`config.mk`:
```
export PLATFORM = ihp-sg13g2
export DESIGN_NAME = dds_sweep_ctrl
export DESIGN_NICKNAME = d
export VERILOG_FILES = /design/src/rtl/dds_sweep_ctrl.sv
export SDC_FILE = /design/constraint.sdc
export NUM_CORES = 1
export LEC_CHECK = 0
export BUFFER_PORTS_ARGS = -buffer_cell sg13g2_buf_2
export CAP_MARGIN = 20
export CORE_ASPECT_RATIO = 1.4
export CORE_MARGIN = 24
export CORE_UTILIZATION = 55
export CTS_CLUSTER_DIAMETER = 30
export CTS_CLUSTER_SIZE = 4
export DETAILED_ROUTE_END_ITERATION = 10
export PLACE_DENSITY = 0.82
export SYNTH_ARGS = -nofsm -noshare
export SYNTH_HDL_FRONTEND = slang
export SYNTH_SLANG_ARGS = --single-unit
```
`constraint.sdc`:
```
create_clock -name clk -period 5.25 [get_ports clk]
set_clock_uncertainty 0.2 [all_clocks]
set_input_delay 1.05 -clock clk [delete_from_list [all_inputs] [get_ports clk]]
set_output_delay 1.05 -clock clk [all_outputs]
set_load 0.02 [all_outputs]
```
`src/rtl/dds_sweep_ctrl.sv`:
```
// DDS tuning-word sweep sequencer: passes the static word through when idle,
// otherwise steps it linearly between shadowed start/stop values with a dwell per step.
module dds_sweep_ctrl #(
  parameter int unsigned AW = 32,
  parameter int unsigned DW = 24
) (
  input  logic          clk,
  input  logic          rst,
  input  logic [AW-1:0] adder_in,
  input  logic [AW-1:0] cfg_start,
  input  logic [AW-1:0] cfg_stop,
  input  logic [AW-1:0] cfg_step,
  input  logic [DW-1:0] cfg_dwell,
  input  logic [1:0]    cfg_mode,
  input  logic          cfg_load,
  input  logic          go,
  input  logic          abort,
  output logic [AW-1:0] adder_out,
  output logic          busy,
  output logic          marker,
  output logic          done,
  output logic          cfg_err
);

  typedef enum logic [1:0] {
    IDLE     = 2'd0,
    RUN_UP   = 2'd1,
    RUN_DOWN = 2'd2,
    HOLD     = 2'd3
  } state_e;

  localparam logic [1:0] MODE_REPEAT = 2'd1;
  localparam logic [1:0] MODE_UPDOWN = 2'd2;

  state_e        state_q, state_d;
  logic [AW-1:0] out_q, out_d;
  logic          busy_q, busy_d;
  logic          marker_q, marker_d;
  logic          done_q, done_d;
  logic [DW-1:0] cnt_q, cnt_d;
  logic [AW-1:0] sh_start_q, sh_start_d;
  logic [AW-1:0] sh_stop_q, sh_stop_d;
  logic [AW-1:0] sh_step_q, sh_step_d;
  logic [DW-1:0] sh_dwell_q, sh_dwell_d;
  logic [1:0]    sh_mode_q, sh_mode_d;

  logic [DW-1:0] reload;
  logic [AW:0]   up_sum;
  logic [AW:0]   dn_dif;
  logic          up_sat;
  logic          dn_sat;

  assign adder_out = out_q;
  assign busy      = busy_q;
  assign marker    = marker_q;
  assign done      = done_q;
  assign cfg_err   = (sh_start_q > sh_stop_q) || (sh_step_q == '0);

  // Step arithmetic is one bit wider so carry/borrow saturate instead of wrapping.
  assign reload = (sh_dwell_q == '0) ? '0 : sh_dwell_q - DW'(1);
  assign up_sum = {1'b0, out_q} + {1'b0, sh_step_q};
  assign dn_dif = {1'b0, out_q} - {1'b0, sh_step_q};
  assign up_sat = (up_sum >= {1'b0, sh_stop_q});
  assign dn_sat = dn_dif[AW] || (dn_dif[AW-1:0] <= sh_start_q);

  always_comb begin
    state_d    = state_q;
    out_d      = out_q;
    marker_d   = 1'b0;
    done_d     = 1'b0;
    cnt_d      = cnt_q;
    sh_start_d = sh_start_q;
    sh_stop_d  = sh_stop_q;
    sh_step_d  = sh_step_q;
    sh_dwell_d = sh_dwell_q;
    sh_mode_d  = sh_mode_q;

    if (abort) begin
      state_d = IDLE;
      out_d   = adder_in;
    end else if (go && !cfg_err) begin
      state_d  = RUN_UP;
      out_d    = sh_start_q;
      cnt_d    = reload;
      marker_d = 1'b1;
    end else begin
      unique case (state_q)
        IDLE: out_d = adder_in;
        RUN_UP: begin
          if (cnt_q != '0) begin
            cnt_d = cnt_q - DW'(1);
          end else begin
            cnt_d = reload;
            if (out_q == sh_stop_q) begin
              case (sh_mode_q)
                MODE_REPEAT: begin
                  out_d    = sh_start_q;
                  marker_d = 1'b1;
                end
                MODE_UPDOWN: begin
                  // Turnaround takes the first decrement now; degenerate span re-marks start.
                  state_d  = RUN_DOWN;
                  out_d    = dn_sat ? sh_start_q : dn_dif[AW-1:0];
                  marker_d = (sh_start_q == sh_stop_q);
                end
                default: begin
                  state_d = HOLD;
                  done_d  = 1'b1;
                end
              endcase
            end else begin
              out_d = up_sat ? sh_stop_q : up_sum[AW-1:0];
            end
          end
        end
        RUN_DOWN: begin
          if (cnt_q != '0) begin
            cnt_d = cnt_q - DW'(1);
          end else begin
            cnt_d = reload;
            if (out_q == sh_start_q) begin
              state_d  = RUN_UP;
              marker_d = 1'b1;
            end else begin
              out_d = dn_sat ? sh_start_q : dn_dif[AW-1:0];
            end
          end
        end
        HOLD: ;
        default: state_d = IDLE;
      endcase
    end

    if (cfg_load && ((state_q == IDLE) || (state_q == HOLD))) begin
      sh_start_d = cfg_start;
      sh_stop_d  = cfg_stop;
      sh_step_d  = cfg_step;
      sh_dwell_d = cfg_dwell;
      sh_mode_d  = cfg_mode;
    end

    busy_d = (state_d == RUN_UP) || (state_d == RUN_DOWN);
  end

  always_ff @(posedge clk or negedge rst) begin
    if (!rst) begin
      state_q    <= IDLE;
      out_q      <= '0;
      busy_q     <= 1'b0;
      marker_q   <= 1'b0;
      done_q     <= 1'b0;
      cnt_q      <= '0;
      sh_start_q <= '0;
      sh_stop_q  <= '0;
      sh_step_q  <= '0;
      sh_dwell_q <= '0;
      sh_mode_q  <= '0;
    end else begin
      state_q    <= state_d;
      out_q      <= out_d;
      busy_q     <= busy_d;
      marker_q   <= marker_d;
      done_q     <= done_d;
      cnt_q      <= cnt_d;
      sh_start_q <= sh_start_d;
      sh_stop_q  <= sh_stop_d;
      sh_step_q  <= sh_step_d;
      sh_dwell_q <= sh_dwell_d;
      sh_mode_q  <= sh_mode_d;
    end
  end

endmodule

```
==> results of run 1 <==
cells in the mapped netlist (35+ instances only):
master	instances	area [um2]
or2_1	45	408
and2_1	63	572
nor2_1	203	1470
buf_4	35	508
a22oi_1	75	814
a21o_1	60	762
nor4_1	56	610
buf_1	235	1710
nand3_1	90	816
a21oi_1	158	1430
xor2_1	64	929
xnor2_1	112	1630
a221oi_1	113	1640
inv_1	113	615
buf_2	72	653
nand4_1	55	599
dfrbpq_1	183	8960
nand2_1	201	1460
mux2_1	167	3030
nor2b_1	50	454
o21ai_1	245	2220
nor3_1	104	943
nand2b_1	92	835
layout make-up:
cell class	instances	area share, %
clock buffers	49	5.93
clock inverters	9	0.131
inverters	114	1.66
multi-input cells	2074	59.5
flip-flops and latches	183	23.9
repair buffers	407	8.83
path summary, 6_finish.rpt:
| path | start | endpoint | slack (ps) | depth (start not counted) |
|---|---|---|---|---|
| worst max-delay path | adder_out[2] | adder_out[20] | 280 | 19 |
| worst min-delay path | cnt_q[10] | cnt_q[10] | 90 | 2 |
| worst max register to register | adder_out[2] | adder_out[20] | 280 | 19 |
| worst min register to register | cnt_q[10] | cnt_q[10] | 90 | 2 |
| max in group asynchronous | rst | sh_step_q[7] | 2790 | 6 |
| min in group asynchronous | rst | sh_start_q[24] | 800 | 1 |
worst min-delay path: stages (launching register included):
cell	delay [ps]
dfrbpq_1	170
o21ai_1	40
o21ai_1	40
metal layers:
metal	routed length (um)	share of wire [%]	up-vias	global-route usage (%)
Metal1	-	-	9871	-
Metal2	43400	42	10033	35.2
Metal3	40600	39	2080	19.9
Metal4	19400	19	90	5.07
Metal5	567	0.55	-	0.121
flip-flops by register name, summed over array words and instances (netlist names), 2 cells and up:
signal / flops
sh_start_q: 32
adder_out: 32
cnt_q: 24
sh_dwell_q: 24
sh_step_q: 32
sh_mode_q: 2
state_q: 2
sh_stop_q: 32
per-stage QoR:
stage	hold WS [ps]	cell area, um2	utilization (%)	worst slack [ps]
2_1_floorplan	68.1	35200	-	1810
3_3_place_gp	82.2	35200	55.9	739
3_5_place_dp	85.6	35200	55.9	490
4_1_cts	95.4	37500	59.5	469
5_1_grt	110	37500	59.5	121
6_report	93.0	37500	59.5	281
power breakdown:
group	switching, mW	internal (mW)	total (mW)
Combinational	3.50	2.02	5.52
Sequential	0.401	2.37	2.77
Clock	0.568	1.36	1.93
cells by family (layout without fill, tap and decap cells):
family                    Yosys count  count (layout)
AOI/OAI and AO/OA                 656             656
xor gates and xnor gates          176             176
DFF                               183             183
and+or+nand+nor                  1075            1075
muxes                             167             167
buffers and inverters             475             579
==> summary.md, run 1 <==
| Metric | Value |
|---|---|
| Status | `complete, but fails checks` |
| Failing checks | `max-fanout violations` |
| Final period utilization | `94.7%` |
| Worst Max-Slew Pin Slew | `919 ps` |
| Primary FF master, synth | `dfrbpq_1` |
| Post-synthesis sequential element count | `183` |
| First-pass GRT wire length | `151000 um` |
| Syn nets | `2891` |
| Reg area | `0.00896 mm2` |
| Hold Path Class | `reg -> reg` |
| Initial DRC Count | `2673` |
| TritonCTS clock tree | `built` |
| Synth-to-Final Area Change | `6.37%` |
| Area of the multi-input gates | `0.0223 mm2` |
| CTS Hold Bufs | `0` |
| RD Place Congestion | `0.646` |
| Diode count | `0` |
| Main combinational cell family by area after synthesis | `simple AND/OR/NAND/NOR gates` |
| Worst VDD drop | `7.63 mV` |
| Dpl cells | `2778` |
| Via count | `22074` |
| Commonest non-fill, non-tap cell in the layout | `o21ai_1` |
| Commonest non-fill, non-tap cells in the layout | `o21ai_1, buf_1, nor2_1, nand2_1, buf_2` |
| Synth warnings | `1` |
| Tmin final | `4970 ps` |
| Tot Pwr | `10.2 mW` |
| Post-synthesis cell area | `0.0352 mm2` |
| CTS buffer count | `49` |
| F_max | `201 MHz` |
| Proportion of layout cells with a drive suffix above 1 | `9.70%` |
| Port bufs | `194` |
| Simple-gate share of the synthesized area | `27.7%` |
| Yosys cell types | `41` |
| Post-synthesis compound-gate area fraction | `19.7%` |
| Initial Utilization | `55.9%` |
| Clock-pin slew on the worst setup and hold paths | `20 ps` |
| CP max stage delay | `380 ps` |
| Vias in the first global route | `20003` |
| Max-slew violations | `0` |
| Relative slew slack | `63.3%` |
| CP delay by family, top | `simple AND/OR/NAND/NOR gates` |
| Finished Layout Cells | `2836` |
| Avg WL per Cell | `36.6 um` |
| Max-fanout violation count | `1` |
| Synthesized area per cell | `12.9 um2` |
| XOR/XNOR Fraction of Synth Area | `7.25%` |
| Lkg Pwr | `1820 nW` |
| H-tree depth | `5` |
| N_taps | `0` |
| Setup Fix Bufs, Post-CTS | `0` |
| GRT Overall Usage | `14.5%` |
| Core area | `0.0630 mm2` |
| Multiplexer share of the synthesized area | `8.60%` |
| Worst path buffer plus inverter count | `3` |
| Crit path DAT | `4930 ps` |
| Remaining global-route overflow | `0` |
| Initial antenna violation count | `0` |
| RSZ-0062 raised after global routing | `no` |
| CP endpoint kind | `flop` |
| CP Max Fanout | `8` |
| PwrDens | `273 mW/mm2` |
| Routed wire length | `104000 um` |
| Drt drc | `0` |
| Routed Antenna Nets | `0` |
| DP Wirelength | `84500 um` |
| Crit path cell chain | `buf_1 > nand2b_2 > nand3_1 > nor4_2 > or4_1 > and4_2 > or3_1 > buf_1 > a21oi_1 > a221oi_1 > nand4_1 > a221oi_1 > nor3_1 > o21ai_1 > nand2_1 > o21ai_1 > buf_1 > a221oi_1 > a22oi_1` |
| Site Rows | `78` |
| Sequential area share after synthesis | `25.5%` |
| Pre-antenna DRT Iters | `5` |
| Insertion delay to the later sink of the worst-skew pair | `300 ps` |
| WS Path Type | `reg -> reg` |
| Vias/cell | `7.78` |
| CP max-delay cell | `nand2_1` |
| Max clock buf depth | `3` |
| Chip width | `262 um` |
| Endpoints failing hold | `0` |
| Post-cts sizing count | `0` |
| CTS Sinks | `183` |
| Setup Viol. Count Final | `0` |
| CP Data Required Time | `5210 ps` |
| Worst setup SP type | `flop` |
| Die footprint | `0.0910 mm2` |
| Die span in y | `347 um` |
| Fillcell total | `3420` |
| Largest net degree at the start of global routing | `17` |
| Final nets | `2988` |
| Max cap viols | `0` |
| CTS root buffer | `buf_16` |
| I/O pins | `195` |
| Cell count after synthesis | `2732` |
| Setup_tns | `0 ps` |
No activity file was read; power rests on OpenSTA's default activity.
==> inputs of run 2 (changes only) <==
--- a/config.mk
+++ b/config.mk
@@ -11,7 +11,7 @@
 export CORE_MARGIN = 24
 export CORE_UTILIZATION = 55
 export CTS_CLUSTER_DIAMETER = 30
-export CTS_CLUSTER_SIZE = 4
+export CTS_CLUSTER_SIZE = 7
 export DETAILED_ROUTE_END_ITERATION = 10
 export PLACE_DENSITY = 0.82
 export SYNTH_ARGS = -nofsm -noshare
==> constraint.sdc (replaced) <==
create_clock -name clk -period 6.26 [get_ports clk]
set_clock_uncertainty 0.2 [all_clocks]
set_input_delay 1.252 -clock clk [delete_from_list [all_inputs] [get_ports clk]]
set_output_delay 1.252 -clock clk [all_outputs]
set_load 0.02 [all_outputs]
==> summary.md, run 2 (synthesized netlist as in run 1, its figures left out) <==
| Metric | Value |
|---|---|
| Setup Viol. Count Final | `0 (unchanged)` |
| Tmin final | `4930 ps (-36.7 ps)` |
| CP endpoint kind | `flop` |
| Failing checks | `max-fanout violations` |
| GRT Overall Usage | `14.5% (-0.032 points)` |
| Hold Path Class | `reg -> reg` |
| CP max stage delay | `420 ps (+40 ps)` |
| Diode count | `0 (unchanged)` |
| Worst-case reg-to-reg path depth | `19 (unchanged)` |
| Worst path buffer plus inverter count | `2 (-1)` |
| Site Rows | `78 (unchanged)` |
| Synth-to-Final Area Change | `6.24%` |
| Final nets | `2982 (-0.20%)` |
| Avg WL per Cell | `36.5 um (-0.43%)` |
| CP max-delay cell | `nor3_1` |
| Insertion delay to the later sink of the worst-skew pair | `310 ps (about the same)` |
| Port bufs | `194 (unchanged)` |
| RSZ-0062 raised after global routing | `no` |
| Metal3 Wirelength | `40200 um (-0.98%)` |
| Commonest non-fill, non-tap cell in the layout | `o21ai_1` |
| Worst hold path cell count | `2 (unchanged)` |
| Largest net degree at the start of global routing | `17 (unchanged)` |
| Reg2Reg Setup Slack | `1330 ps (+1050 ps)` |
| RD Place Congestion | `0.618 (-4.3%)` |
| Area of the multi-input gates | `0.0223 mm2 (unchanged)` |
| Initial Utilization | `55.9% (unchanged)` |
| Final period utilization | `78.8% (-16 points)` |
| Post-cts sizing count | `0 (unchanged)` |
| Crit path cell chain | `buf_1 > nand2b_2 > nand3_1 > nor4_2 > or4_1 > and4_2 > or3_1 > a221oi_1 > nor3_1 > nand2_1 > a221oi_1 > or4_1 > nand3_1 > o21ai_1 > nand2_1 > o21ai_1 > buf_1 > a221oi_1 > o21ai_1` |
| Commonest non-fill, non-tap cells in the layout | `o21ai_1, buf_1, nor2_1, nand2_1, buf_2` |
| Die span in y | `347 um (unchanged)` |
| Proportion of layout cells with a drive suffix above 1 | `9.68% (-0.015 points)` |
| CP Data Required Time | `6220 ps (+1010 ps)` |
| Crit path DAT | `4890 ps (-40 ps)` |
| Relative slew slack | `68.6% (+5.2 points)` |
| Worst r2r dst | `adder_out[21]` |
| Hold Crit Endpoint | `cnt_q[13]` |
| Status | `complete, but fails checks` |
| Top Layer Used | `Metal5` |
| Setup_tns | `0 ps (unchanged)` |
| Place WS | `1540 ps (+1050 ps)` |
| DRT Metal2 WL | `43900 um (+1.1%)` |
| Setup Fix Bufs, Post-CTS | `0 (unchanged)` |
| Fillcell total | `3428 (+0.23%)` |
| Initial DRC Count | `2698 (+0.94%)` |
| WS Path Type | `reg -> reg` |
| F_max | `203 MHz (+0.74%)` |
| Die footprint | `0.0910 mm2 (unchanged)` |
| Chip width | `262 um (unchanged)` |
| First-pass GRT wire length | `151000 um (+0.25%)` |
| CTS buffer count | `49 (unchanged)` |
| Pre-antenna DRT Iters | `5 (unchanged)` |
| Worst setup SP type | `flop` |
| DP Wirelength | `84100 um (-0.48%)` |
| Metal4 WL | `18600 um (-3.7%)` |
| CTS Sinks | `183 (unchanged)` |
| Endpoints failing hold | `0 (unchanged)` |
| CP delay by family, top | `simple AND/OR/NAND/NOR gates` |
| CTS root buffer | `buf_16` |
| Reg area | `0.00896 mm2 (unchanged)` |
| Via count | `22094 (+0.091%)` |
| Vias/cell | `7.81 (+0.30%)` |
| Max cap viols | `0 (unchanged)` |
| PwrDens | `228 mW/mm2 (-16%)` |
| Core area | `0.0630 mm2 (unchanged)` |
| Max-fanout violation count | `1 (unchanged)` |
| Lkg Pwr | `1820 nW (+0.13%)` |
| CTS Hold Bufs | `0 (unchanged)` |
| H-tree depth | `5 (unchanged)` |
| CP Max Fanout | `8 (unchanged)` |
| Worst Max-Slew Pin Slew | `788 ps (-131 ps)` |
| Worst VDD drop | `4.50 mV (-41%)` |
| N_taps | `0 (unchanged)` |
| Routed wire length | `103000 um (-0.64%)` |
| Drt drc | `0 (unchanged)` |
| Max-slew violations | `0 (unchanged)` |
| Remaining global-route overflow | `0 (unchanged)` |
| CP Depth | `19 (unchanged)` |
| Initial antenna violation count | `0 (unchanged)` |
| Clock-pin slew on the worst setup and hold paths | `30 ps (about the same)` |
| TritonCTS clock tree | `built` |
| Vias in the first global route | `20095 (+0.46%)` |
| Reg2reg start | `adder_out[2]` |
| Min-delay src | `cnt_q[13]` |
| I/O pins | `195 (unchanged)` |
| PnR worst setup slack | `1330 ps (+1050 ps)` |
| Max clock buf depth | `3 (unchanged)` |
| Routed Antenna Nets | `0 (unchanged)` |
[run 2: cell count changes in the layout (fill, tap and decap cells not counted)]
cell	previous run	this run
buf_1	212	207
buf_2	195	194
[run 2: how the worst max path moves through the flow]
| stage | slack [ps] | from | to |
|---|---|---|---|
| after detailed placement | 1540 | sh_step_q[0] | adder_out[21] |
| final | 1330 | adder_out[2] | adder_out[21] |
| after global routing | 990 | adder_out[2] | adder_out[21] |
| after floorplan | 2820 | adder_out[0] | adder_out[6] |
| after CTS | 1510 | sh_step_q[0] | adder_out[21] |
| after global placement | 1740 | adder_out[2] | adder_out[5] |
[run 2: cell type report]
| cell class | count | area share (%) |
|---|---|---|
| Clock buffer | 49 | 5.94 |
| Clock inverter | 9 | 0.131 |
| Inverter | 114 | 1.66 |
| Multi-Input combinational cell | 2074 | 59.6 |
| Sequential cell | 183 | 24.0 |
| Timing Repair Buffer | 401 | 8.72 |
[run 2: power breakdown]
part	internal (mW)	total [mW]	switching, mW
clock network	1.14	1.61	0.472
logic	1.69	4.61	2.92
registers	1.99	2.32	0.326
total	4.82	8.54	3.72
[run 2: worst min-delay path, delay by kind of cell, from the launching register on]
family	cells	cell delay, ps
AOI/OAI and AO/OA	2	80
DFF	1	170
[run 2: stage by stage]
step	hold WS (ps)	instances	total power, mW	instance area (um2)	utilization (%)
after floorplan	68.1	2732	5.77	35200	-
after global placement	81.9	2772	6.58	35100	55.8
after detailed placement	85.1	2772	6.72	35100	55.8
after CTS	91.3	2830	8.36	37400	59.4
after global routing	108	2830	8.93	37400	59.4
final	90.4	2830	8.54	37400	59.4
[run 2: layer usage]
layer   global-route usage, %  vias up
Metal4                   4.90       96
Metal3                   20.1     2045
Metal5                      0        -
Metal2                   35.1    10091
Metal1                      -     9862
